## src/rtl/tx_enable_sequencer_pkg.sv

```systemverilog
// Shared definitions for the TX enable sequencer: state codes, stage bit
// positions and default timing parameters.
package tx_ctrl_pkg;

  typedef enum logic [2:0] {
    StIdle      = 3'd0,
    StRampUp    = 3'd1,
    StWaitValid = 3'd2,
    StRun       = 3'd3,
    StDrain     = 3'd4,
    StRampDown  = 3'd5,
    StError     = 3'd6
  } state_e;

  localparam int unsigned FRAME_GEN    = 0;
  localparam int unsigned ENCODER      = 1;
  localparam int unsigned CLOCK_COMP   = 2;
  localparam int unsigned SCRAMBLER    = 3;
  localparam int unsigned PC_1_20      = 4;
  localparam int unsigned AM_INSERTION = 5;

  localparam int unsigned DEFAULT_STEP_WAIT     = 4;
  localparam int unsigned DEFAULT_DRAIN_WAIT    = 64;
  localparam int unsigned DEFAULT_VALID_TIMEOUT = 1024;

  function automatic logic is_busy(input state_e s);
    return s inside {StRampUp, StWaitValid, StDrain, StRampDown};
  endfunction

endpackage

```

## src/rtl/tx_enable_sequencer_if.sv

```systemverilog
// Control/status bundle between the TX register block and the enable sequencer.
interface tx_enable_sequencer_if #(
  parameter int unsigned N_STAGES = 6
);
  logic                i_start;
  logic                i_stop;
  logic                i_clear_error;
  logic                i_valid;
  logic [N_STAGES-1:0] i_rf_enb;
  logic [N_STAGES-1:0] o_enb;
  logic                o_running;
  logic                o_busy;
  logic                o_error;
  logic [2:0]          o_state;

  modport slave (
    input  i_start, i_stop, i_clear_error, i_valid, i_rf_enb,
    output o_enb, o_running, o_busy, o_error, o_state
  );

  modport master (
    output i_start, i_stop, i_clear_error, i_valid, i_rf_enb,
    input  o_enb, o_running, o_busy, o_error, o_state
  );
endinterface

```

## src/rtl/tx_enable_sequencer_seq_timer.sv

```systemverilog
// Loadable saturating up-counter; done is high while the count has reached
// the target supplied by the current phase.
module seq_timer #(
  parameter int unsigned NB_TIMER = 16
) (
  input  logic                clk_i,
  input  logic                rst_ni,
  input  logic                load_i,
  input  logic [NB_TIMER-1:0] load_val_i,
  input  logic                inc_i,
  input  logic [NB_TIMER-1:0] target_i,
  output logic                done_o
);

  logic [NB_TIMER-1:0] count_q, count_d;

  always_comb begin
    count_d = count_q;
    if (load_i) begin
      count_d = load_val_i;
    end else if (inc_i && (count_q != '1)) begin
      count_d = count_q + NB_TIMER'(1);
    end
  end

  always_ff @(posedge clk_i or negedge rst_ni) begin
    if (!rst_ni) begin
      count_q <= '0;
    end else begin
      count_q <= count_d;
    end
  end

  assign done_o = (count_q >= target_i);

endmodule

```

## src/rtl/tx_enable_sequencer.sv

```systemverilog
// Brings TX datapath stage enables up sink-first and down source-first, and
// supervises the final-stage valid with a sticky timeout error.
module tx_enable_sequencer
  import tx_ctrl_pkg::*;
#(
  parameter int unsigned N_STAGES      = 6,
  parameter int unsigned NB_TIMER      = 16,
  parameter int unsigned STEP_WAIT     = DEFAULT_STEP_WAIT,
  parameter int unsigned DRAIN_WAIT    = DEFAULT_DRAIN_WAIT,
  parameter int unsigned VALID_TIMEOUT = DEFAULT_VALID_TIMEOUT
) (
  input  logic                  i_clock,
  input  logic                  i_reset,
  tx_enable_sequencer_if.slave  bus
);

  localparam logic [NB_TIMER-1:0] StepCnt    = NB_TIMER'(STEP_WAIT);
  localparam logic [NB_TIMER-1:0] DrainCnt   = NB_TIMER'(DRAIN_WAIT);
  localparam logic [NB_TIMER-1:0] TimeoutCnt = NB_TIMER'(VALID_TIMEOUT);
  localparam logic [NB_TIMER-1:0] TmrOne     = NB_TIMER'(1);
  localparam logic [N_STAGES-1:0] EnbLsb     = N_STAGES'(1);

  state_e              state_q, state_d;
  logic [N_STAGES-1:0] seq_q, seq_d;
  logic [N_STAGES-1:0] enb_q;
  logic                running_q, busy_q, error_q;

  logic                tmr_load, tmr_inc, tmr_done;
  logic [NB_TIMER-1:0] tmr_val, tmr_target;

  seq_timer #(
    .NB_TIMER(NB_TIMER)
  ) u_seq_timer (
    .clk_i     (i_clock),
    .rst_ni    (i_reset),
    .load_i    (tmr_load),
    .load_val_i(tmr_val),
    .inc_i     (tmr_inc),
    .target_i  (tmr_target),
    .done_o    (tmr_done)
  );

  always_comb begin
    state_d    = state_q;
    seq_d      = seq_q;
    tmr_load   = 1'b0;
    tmr_val    = '0;
    tmr_inc    = 1'b0;
    tmr_target = '0;

    case (state_q)
      StIdle: begin
        if (bus.i_start && !bus.i_stop) begin
          state_d             = StRampUp;
          seq_d               = '0;
          seq_d[AM_INSERTION] = 1'b1;
          tmr_load            = 1'b1;
          tmr_val             = TmrOne;
        end
      end

      StRampUp: begin
        tmr_target = StepCnt;
        tmr_load   = 1'b1;
        tmr_val    = TmrOne;
        if (bus.i_stop) begin
          // Frame generator is not on yet, so unwind without a drain phase.
          seq_d   = seq_q & (seq_q - EnbLsb);
          state_d = (seq_d == '0) ? StIdle : StRampDown;
        end else if (tmr_done) begin
          seq_d = seq_q | (seq_q >> 1);
          if (seq_d[FRAME_GEN]) begin
            state_d = StWaitValid;
            tmr_val = '0;
          end
        end else begin
          tmr_load = 1'b0;
          tmr_inc  = 1'b1;
        end
      end

      StWaitValid, StRun: begin
        tmr_target = TimeoutCnt;
        if (bus.i_stop) begin
          state_d          = StDrain;
          seq_d[FRAME_GEN] = 1'b0;
          tmr_load         = 1'b1;
          tmr_val          = TmrOne;
        end else if (tmr_done) begin
          state_d = StError;
          seq_d   = '0;
        end else if (bus.i_valid) begin
          state_d  = StRun;
          tmr_load = 1'b1;
        end else begin
          tmr_inc = 1'b1;
        end
      end

      StDrain: begin
        tmr_target = DrainCnt;
        if (tmr_done) begin
          seq_d    = seq_q & (seq_q - EnbLsb);
          state_d  = (seq_d == '0) ? StIdle : StRampDown;
          tmr_load = 1'b1;
          tmr_val  = TmrOne;
        end else begin
          tmr_inc = 1'b1;
        end
      end

      StRampDown: begin
        tmr_target = StepCnt;
        if (tmr_done) begin
          seq_d    = seq_q & (seq_q - EnbLsb);
          state_d  = (seq_d == '0) ? StIdle : StRampDown;
          tmr_load = 1'b1;
          tmr_val  = TmrOne;
        end else begin
          tmr_inc = 1'b1;
        end
      end

      StError: begin
        seq_d = '0;
        if (bus.i_clear_error) begin
          state_d = StIdle;
        end
      end

      default: begin
        state_d = StIdle;
        seq_d   = '0;
      end
    endcase
  end

  // Status flags are decoded from the next state so every output is a flop.
  always_ff @(posedge i_clock or negedge i_reset) begin
    if (!i_reset) begin
      state_q   <= StIdle;
      seq_q     <= '0;
      enb_q     <= '0;
      running_q <= 1'b0;
      busy_q    <= 1'b0;
      error_q   <= 1'b0;
    end else begin
      state_q   <= state_d;
      seq_q     <= seq_d;
      enb_q     <= seq_d & bus.i_rf_enb;
      running_q <= (state_d == StRun);
      busy_q    <= is_busy(state_d);
      error_q   <= (state_d == StError);
    end
  end

  assign bus.o_enb     = enb_q;
  assign bus.o_running = running_q;
  assign bus.o_busy    = busy_q;
  assign bus.o_error   = error_q;
  assign bus.o_state   = state_q;

endmodule
```

## src/flat_wrapper.sv

```systemverilog
// flat-port wrapper written by rule: the top's interface ports become plain ports
module tx_enable_sequencer_flat import tx_ctrl_pkg::*;
#(
  parameter int unsigned N_STAGES      = 6,
  parameter int unsigned NB_TIMER      = 16,
  parameter int unsigned STEP_WAIT     = DEFAULT_STEP_WAIT,
  parameter int unsigned DRAIN_WAIT    = DEFAULT_DRAIN_WAIT,
  parameter int unsigned VALID_TIMEOUT = DEFAULT_VALID_TIMEOUT
)
  (i_clock, i_reset, bus_i_start, bus_i_stop, bus_i_clear_error, bus_i_valid, bus_i_rf_enb, bus_o_enb, bus_o_running, bus_o_busy, bus_o_error, bus_o_state);
  tx_enable_sequencer_if #(.N_STAGES(N_STAGES)) bus_i ();
  input  logic i_clock;
  input  logic i_reset;
  input wire logic [$bits(bus_i.i_start)-1:0] bus_i_start;
  input wire logic [$bits(bus_i.i_stop)-1:0] bus_i_stop;
  input wire logic [$bits(bus_i.i_clear_error)-1:0] bus_i_clear_error;
  input wire logic [$bits(bus_i.i_valid)-1:0] bus_i_valid;
  input wire logic [$bits(bus_i.i_rf_enb)-1:0] bus_i_rf_enb;
  output wire logic [$bits(bus_i.o_enb)-1:0] bus_o_enb;
  output wire logic [$bits(bus_i.o_running)-1:0] bus_o_running;
  output wire logic [$bits(bus_i.o_busy)-1:0] bus_o_busy;
  output wire logic [$bits(bus_i.o_error)-1:0] bus_o_error;
  output wire logic [$bits(bus_i.o_state)-1:0] bus_o_state;
  assign bus_i.i_start = bus_i_start;
  assign bus_i.i_stop = bus_i_stop;
  assign bus_i.i_clear_error = bus_i_clear_error;
  assign bus_i.i_valid = bus_i_valid;
  assign bus_i.i_rf_enb = bus_i_rf_enb;
  assign bus_o_enb = bus_i.o_enb;
  assign bus_o_running = bus_i.o_running;
  assign bus_o_busy = bus_i.o_busy;
  assign bus_o_error = bus_i.o_error;
  assign bus_o_state = bus_i.o_state;
  tx_enable_sequencer #(.N_STAGES(N_STAGES), .NB_TIMER(NB_TIMER), .STEP_WAIT(STEP_WAIT), .DRAIN_WAIT(DRAIN_WAIT), .VALID_TIMEOUT(VALID_TIMEOUT)) u_core (.i_clock(i_clock), .i_reset(i_reset), .bus(bus_i));
endmodule
```

## config.mk

```make
export PLATFORM = asap7
export DESIGN_NAME = tx_enable_sequencer_flat
export DESIGN_NICKNAME = d
export VERILOG_FILES = /design/src/rtl/tx_enable_sequencer_pkg.sv /design/src/rtl/tx_enable_sequencer_if.sv /design/src/rtl/tx_enable_sequencer_seq_timer.sv /design/src/rtl/tx_enable_sequencer.sv /design/src/flat_wrapper.sv
export SDC_FILE = /design/constraint.sdc
export NUM_CORES = 1
export LEC_CHECK = 0
export ABC_CLOCK_PERIOD_IN_PS = 360
export BUFFER_PORTS_ARGS = -buffer_cell BUFx2_ASAP7_75t_R
export CORE_MARGIN = 1
export CORE_UTILIZATION = 40
export CORNER = BC
export CTS_CLUSTER_DIAMETER = 8
export DETAILED_ROUTE_END_ITERATION = 7
export PLACE_DENSITY = 0.69
export REMOVE_ABC_BUFFERS = 1
export SYNTH_ARGS = -nofsm -noshare
export SYNTH_HDL_FRONTEND = slang
export SYNTH_SLANG_ARGS = --single-unit
```

## constraint.sdc

```tcl
# times in ps, capacitances in fF
create_clock -name i_clock -period 360 [get_ports i_clock]
set_clock_uncertainty 15 [all_clocks]
set_input_delay 54 -clock i_clock [delete_from_list [all_inputs] [get_ports i_clock]]
set_output_delay 54 -clock i_clock [all_outputs]
set_load 1 [all_outputs]
```

==> results.yml, run 1 <==
critical_path:
  critPathKind: "reg2reg"
  critPathTopFamily: "flip-flops"
  path_buf_inv: 1
  cp.required_ps: 369
  cp.depth: 6
  ff2ff_path_depth: 6
  endpoint_kind: "flip-flop"
  crit_fanout: 15
  crit_arrival_ps: 290
  max_stage_delay_ps: 67
  path_cells: "INVx1 -> OR3x1 -> AO32x1 -> AOI22x1 -> AND4x1 -> XOR2x2"
  critical-path-slowest-cell: "DFFASRHQNx1"
  cp-start-kind: "flip-flop"
cts:
  clock_path_buffers: 2
  cts_tree: "built"
  cts_setup_buffers: 0
  insertion_delay_ps: 38
  htreeDepth: 2
  cts_root_buf: "BUFx2"
  numCtsBuffers: 5
  ctsResizeCount: 0
  ctsHoldBuffers: 0
  clkTransAtPathRegs_ps: 23
  cts.sinks: 34
run_status:
  status: "finished clean"
timing:
  slew_headroom_pct: 66.06
  worst_pin_slew_ps: 108.6
  max_freq_mhz: 3567
  drv_slew: 0
  min_period_over_period_pct: 77.88
  finalSetupViolCount: 0
  min_period_ps: 280.4
  rsz0062_at_grt: "false"
  hold_viol: 0
  fin_setup_tns_ps: 0
power:
  p_per_area_nw_per_um2: 14110
  p_leak_nw: 17.66
  combPwrFrac_pct: 50.5
  ir_drop_v: 0.003528
  pwr-share-clk_pct: 19.7
  switching_power_mw: 0.2115
  seqPwrFrac_pct: 29.8
  switching_share_pct: 41.84
  power.internal_mw: 0.2940
floorplanning:
  fp.dieH_microns: 10.83
  rows: 32
  chipWidth_microns: 10.83
  start_util_pct: 41.01
  die_area_sq_um: 117.3
  core_sq_um: 76.05
  io-pin-count: 24
placed_design:
  dp_hpwl_microns: 414.1
  port_buffers: 23
  placed_area_sq_um: 34.98
  gp_congestion: 0.5817
synthesis:
  synth_area_leader_cell: "DFFASRHQNx1"
  yosysWarningCount: 1
  avgSynthCellArea_sq_um: 0.1424
  syn_inst: 219
  synth_most_common_cell: "DFFASRHQNx1"
  postSynth.topFlopCell: "DFFASRHQNx1"
  synth_area_leaders: "DFFASRHQNx1, OA211x2, OAI21x1, AND2x2, OA21x2"
  synth.top_cell.area_share_pct: 41.33
  seq_area_frac_synth_pct: 41.33
  ys_ff_latch: 34
  syn-cell-area_sq_um: 31.19
  ys_types: 36
  synth_common_cells: "DFFASRHQNx1, INVx1, OA211x2"
  synthArstFlopShare_pct: 100.0
detailed_routing:
  firstDrtPassIters: 4
  drc: 0
  wl_microns: 554
  post_drt_wl_per_cell_microns: 1.659
  via_count: 2196
  wl_m3_microns: 255
  drt-initial-drc-count: 79
  viasPerCell: 6.575
  detailroute.wirelength.m4_microns: 47
  wl_m2_microns: 229
  ant_nets: 0
final_layout:
  ff_latch_area_sq_um: 12.89
  nFillCells: 401
  final_area_sq_um: 35.82
  drive_gt1_share_pct: 34.81
  diodes: 0
  multiInputGateArea_sq_um: 16.08
  syn2layout_area_growth_pct: 14.87
  finalNetCount: 281
global_route:
  grt_pass1_vias: 1974
  overflow: 0
  grt_use_total_pct: 6.187
  grt_max_degree: 35
  grt_first_pass_wirelength_microns: 918
hold_path:
  holdCritPathClass: "in2reg"
  holdPathStages: 2
job:
  cap_violations: 0
-- sequential cells by signal, summed over array words and instances (netlist names) --
name                        count
u_core.bus.o_state              3
u_core.seq_q                    6
u_core.bus.o_error              1
u_core.bus.o_running            1
u_core.bus.o_enb                6
u_core.u_seq_timer.count_q     16
u_core.bus.o_busy               1
-- cell usage in the layout, fill, tap and decap left out, drive strengths merged --
cell type | Yosys | layout
AND2 | 17 | 17
AND3 | 11 | 11
AND4 | 6 | 6
AO21 | 12 | 12
AO222 | 2 | 2
AO32 | 2 | 2
AOI21 | 3 | 3
AOI211 | 2 | 2
AOI22 | 3 | 3
BUF | 13 | 31
DFFASRHQN | 34 | 34
INV | 22 | 22
MAJ | 1 | 1
NAND2 | 10 | 10
NOR2 | 11 | 11
NOR3 | 2 | 2
OA21 | 12 | 12
OA211 | 16 | 16
OA22 | 1 | 1
OA221 | 1 | 1
OA31 | 1 | 1
OAI21 | 13 | 13
OAI22 | 2 | 2
OR2 | 5 | 5
OR3 | 7 | 7
OR4 | 4 | 4
OR5 | 2 | 2
TIEHI | 1 | 34
XNOR2 | 1 | 1
XOR2 | 2 | 2
-- final cells by class --
type / count / area share (%)
multi-input combinational: 149 / 44.89
sequential: 34 / 35.98
tap: 64 / 5.210
timing repair buffer: 23 / 4.680
tie: 34 / 4.151
inverter: 22 / 2.727
clock buffer: 8 / 2.361
-- per-stage QoR --
| step | util [%] | hold slack [ps] | instances | power (mW) | setup WS (ps) |
|---|---|---|---|---|---|
| 3_3_place_gp | 45.99 | 23.63 | 326 | 0.4075 | 88.31 |
| 5_1_grt | 47.11 | 6.098 | 334 | 0.5256 | 74.32 |
| 6_report | 47.11 | 8.453 | 334 | 0.5056 | 79.63 |
| 2_1_floorplan | - | 22.10 | 239 | 0.3685 | 105.5 |
| 4_1_cts | 47.11 | 7.466 | 334 | 0.5072 | 82.56 |
| 3_5_place_dp | 45.99 | 23.65 | 326 | 0.4074 | 87.03 |
-- metal layers --
metal / vias up / track usage [%] / part of all wire [%]
M1: 840 / - / -
M2: 1221 / 15.60 / 41
M3: 114 / 11.34 / 46
M4: 21 / 1.736 / 8.5
M5: 0 / 1.693 / 3.8
M6: 0 / 0 / 0
M7: - / 0 / 0
-- path summary, 6_finish.rpt --
check / from / endpoint / slack (ps)
min reg2reg: u_core.u_seq_timer.count_q[10]$_DFFE_PN0P_ / u_core.u_seq_timer.count_q[10]$_DFFE_PN0P_ / 24
min in group asynchronous: i_reset / u_core.bus.o_enb[4]$_DFF_PN0_ / 15
min: bus_i_rf_enb[2] / u_core.bus.o_enb[2]$_DFF_PN0_ / 8
max in group asynchronous: i_reset / u_core.bus.o_state[0]$_DFF_PN0_ / 290
max reg2reg: u_core.bus.o_state[1]$_DFF_PN0_ / u_core.bus.o_busy$_DFF_PN0_ / 80
max: u_core.bus.o_state[1]$_DFF_PN0_ / u_core.bus.o_busy$_DFF_PN0_ / 80
-- cell families after synthesis --
logic type      Yosys count  share of synthesized area, %
compound gates           70                         26.51
xor+xnor                  3                         1.543
fa+ha+maj                 1                        0.4208
buf+inv                  35                         6.966
flops                    34                         41.33
other cells               1                        0.1403
simple gates             75                         23.09
-- power by group through the flow --
stage | registers (mW) | clock network, mW | logic [mW]
floorplan | 0.150 | 0 | 0.218
global placement | 0.154 | 0 | 0.253
detailed placement | 0.154 | 0 | 0.254
CTS | 0.151 | 0.102 | 0.254
global route | 0.153 | 0.106 | 0.266
finish | 0.151 | 0.0997 | 0.255
Note: power is estimated with default switching activity, not from simulation.
==> run 2: changes to the inputs <==
--- a/config.mk
+++ b/config.mk
@@ -5,7 +5,7 @@
 export SDC_FILE = /design/constraint.sdc
 export NUM_CORES = 1
 export LEC_CHECK = 0
-export ABC_CLOCK_PERIOD_IN_PS = 360
+export ABC_CLOCK_PERIOD_IN_PS = 270
 export BUFFER_PORTS_ARGS = -buffer_cell BUFx2_ASAP7_75t_R
 export CORE_MARGIN = 1
 export CORE_UTILIZATION = 40
==> constraint.sdc (replaced) <==
# times in ps, capacitances in fF
create_clock -name i_clock -period 270 [get_ports i_clock]
set_clock_uncertainty 15 [all_clocks]
set_input_delay 40.5 -clock i_clock [delete_from_list [all_inputs] [get_ports i_clock]]
set_output_delay 40.5 -clock i_clock [all_outputs]
set_load 1 [all_outputs]
==> run 2 against run 1 <==
Against the previous run: count of clock-buffer cells in the layout fell by 2; total power rose by 32%; global-route usage rose by 0.17 points; non-clock buffer count rose by 19; clock power barely moved; core utilization rose by 1.7 points; critical path depth did not move; wire length rose by 5.4%; worst hold slack got worse by 4.5 ps; highest routed layer unchanged.
==> results.yml, run 2 (synthesis results as in run 1) <==
global_route:
  grt_first_pass_wirelength_microns: 938
  overflow: 0
  grt_max_degree: 35
  grt_pass1_vias: 1999
  grt_use_total_pct: 6.354
critical_path:
  crit_fanout: 12
  crit_arrival_ps: 259
  critical-path-slowest-cell: "DFFASRHQNx1"
  path_buf_inv: 1
  max_stage_delay_ps: 57
  critPathKind: "reg2reg"
  cp.required_ps: 280
  cp-start-kind: "flip-flop"
  path_cells: "INVx1 -> OR3x1 -> AO32x1 -> AOI22x1 -> AND4x1 -> XOR2x2"
  critPathTopFamily: "simple AND/OR/NAND/NOR gates"
  endpoint_kind: "flip-flop"
timing:
  finalSetupViolCount: 0
  min_period_ps: 248.5
  min_period_over_period_pct: 92.03
  fin_setup_tns_ps: 0
  worst_pin_slew_ps: 108.8
  rsz0062_at_grt: "false"
  drv_slew: 0
  setup_slack_ps: 21.52
  hold_viol: 0
  slew_headroom_pct: 66.01
  max_freq_mhz: 4024
cts:
  htreeDepth: 2
  insertion_delay_ps: 37
  clock_path_buffers: 2
  cts_root_buf: "BUFx2"
  ctsHoldBuffers: 6
  cts_tree: "built"
  clkTransAtPathRegs_ps: 22
  cts_setup_buffers: 0
  ctsResizeCount: 0
  numCtsBuffers: 5
  cts.sinks: 34
detailed_routing:
  viasPerCell: 6.570
  wl_microns: 584
  via_count: 2306
  drc: 0
  firstDrtPassIters: 4
  ant_nets: 0
  post_drt_wl_per_cell_microns: 1.664
  drt-initial-drc-count: 74
placed_design:
  port_buffers: 23
  pre_cts_ws_ps: 26.61
  gp_congestion: 0.5712
  dp_hpwl_microns: 442.4
  placed_cells: 339
final_layout:
  nFillCells: 408
  largest_register_ffs: 16
  finalNonFillerCells: 351
  drive_gt1_share_pct: 38.68
  syn2layout_area_growth_pct: 18.93
  top_register: "u_core.u_seq_timer.count_q"
  mostFrequentLayoutCells: "BUFx2, DFFASRHQNx1, TIEHIx1"
  finalNetCount: 300
  diodes: 0
power:
  power.total_mw: 0.6665
  ir_drop_v: 0.003643
  p_leak_nw: 19.19
  p_per_area_nw_per_um2: 17970
job:
  cap_violations: 0
floorplanning:
  chipWidth_microns: 10.83
  rows: 32
  die_area_sq_um: 117.3
  io-pin-count: 24
  fp.dieH_microns: 10.83
  start_util_pct: 41.01
  core_sq_um: 76.05
hold_path:
  holdCritPathClass: "in2async"
run_status:
  status: "finished clean"
[run 2: changes by cell type in the layout (fill, tap and decap cells not counted), sizes merged]
cell  change
BUF      +17
[run 2: worst register-to-register path, stage by stage, from the launching register on]
cell and delay (ps):
DFFASRHQNx1 57, INVx1 36, OR3x1 33, AO32x1 30
AOI22x1 16, AND4x1 26, XOR2x2 25
[run 2: area by class of cell]
class	count	area (sq um)	share of cell area (%)
clock buffers	6	0.5395	1.454
inverters	22	0.9769	2.634
multi-input cells	149	16.08	43.36
flip-flops and latches	34	12.89	34.75
well taps	64	1.866	5.031
tie cells	34	1.487	4.009
repair buffers	42	3.251	8.766
[run 2: power breakdown]
| part | total, mW | leakage (nW) | internal (mW) | switching [mW] |
|---|---|---|---|---|
| logic | 0.368 | 15.3 | 0.177 | 0.191 |
| registers | 0.197 | 3.47 | 0.161 | 0.0367 |
| clock network | 0.101 | 0.370 | 0.0417 | 0.0591 |
[run 2: per-stage QoR]
stage | utilization, % | hold slack [ps] | instance area [sq um]
6_report | 48.77 | 3.924 | 37.09
5_1_grt | 48.77 | 6.285 | 37.09
4_1_cts | 48.77 | 6.561 | 37.09
3_5_place_dp | 47.49 | 24.57 | 36.11
3_3_place_gp | 47.49 | 24.24 | 36.11
2_1_floorplan | - | 8.597 | 31.43
[run 2: worst paths after layout]
path / start / to / slack (ps) / depth (start not counted)
worst max-delay path: u_core.bus.o_state[1]$_DFF_PN0_ / u_core.bus.o_busy$_DFF_PN0_ / 22 / 6
worst min-delay path: i_reset / u_core.bus.o_enb[4]$_DFF_PN0_ / 4 / 1
worst max register to register: u_core.bus.o_state[1]$_DFF_PN0_ / u_core.bus.o_busy$_DFF_PN0_ / 22 / 6
worst min register to register: u_core.u_seq_timer.count_q[10]$_DFFE_PN0P_ / u_core.u_seq_timer.count_q[10]$_DFFE_PN0P_ / 25 / 1
max in group asynchronous: i_reset / u_core.u_seq_timer.count_q[10]$_DFFE_PN0P_ / 212 / 1
min in group i_clock: bus_i_rf_enb[1] / u_core.bus.o_enb[1]$_DFF_PN0_ / 7 / 4
[run 2: per-layer routing]
metal | wire (microns) | up-vias | part of all wire, % | global-route usage, %
M1 | - | 876 | - | -
M2 | 223 | 1265 | 38 | 15.64
M3 | 280 | 143 | 48 | 11.94
M4 | 59 | 22 | 10 | 1.701
M5 | 21 | 0 | 3.6 | 1.840
M6 | 0 | 0 | 0 | 0
M7 | 0 | - | 0 | 0
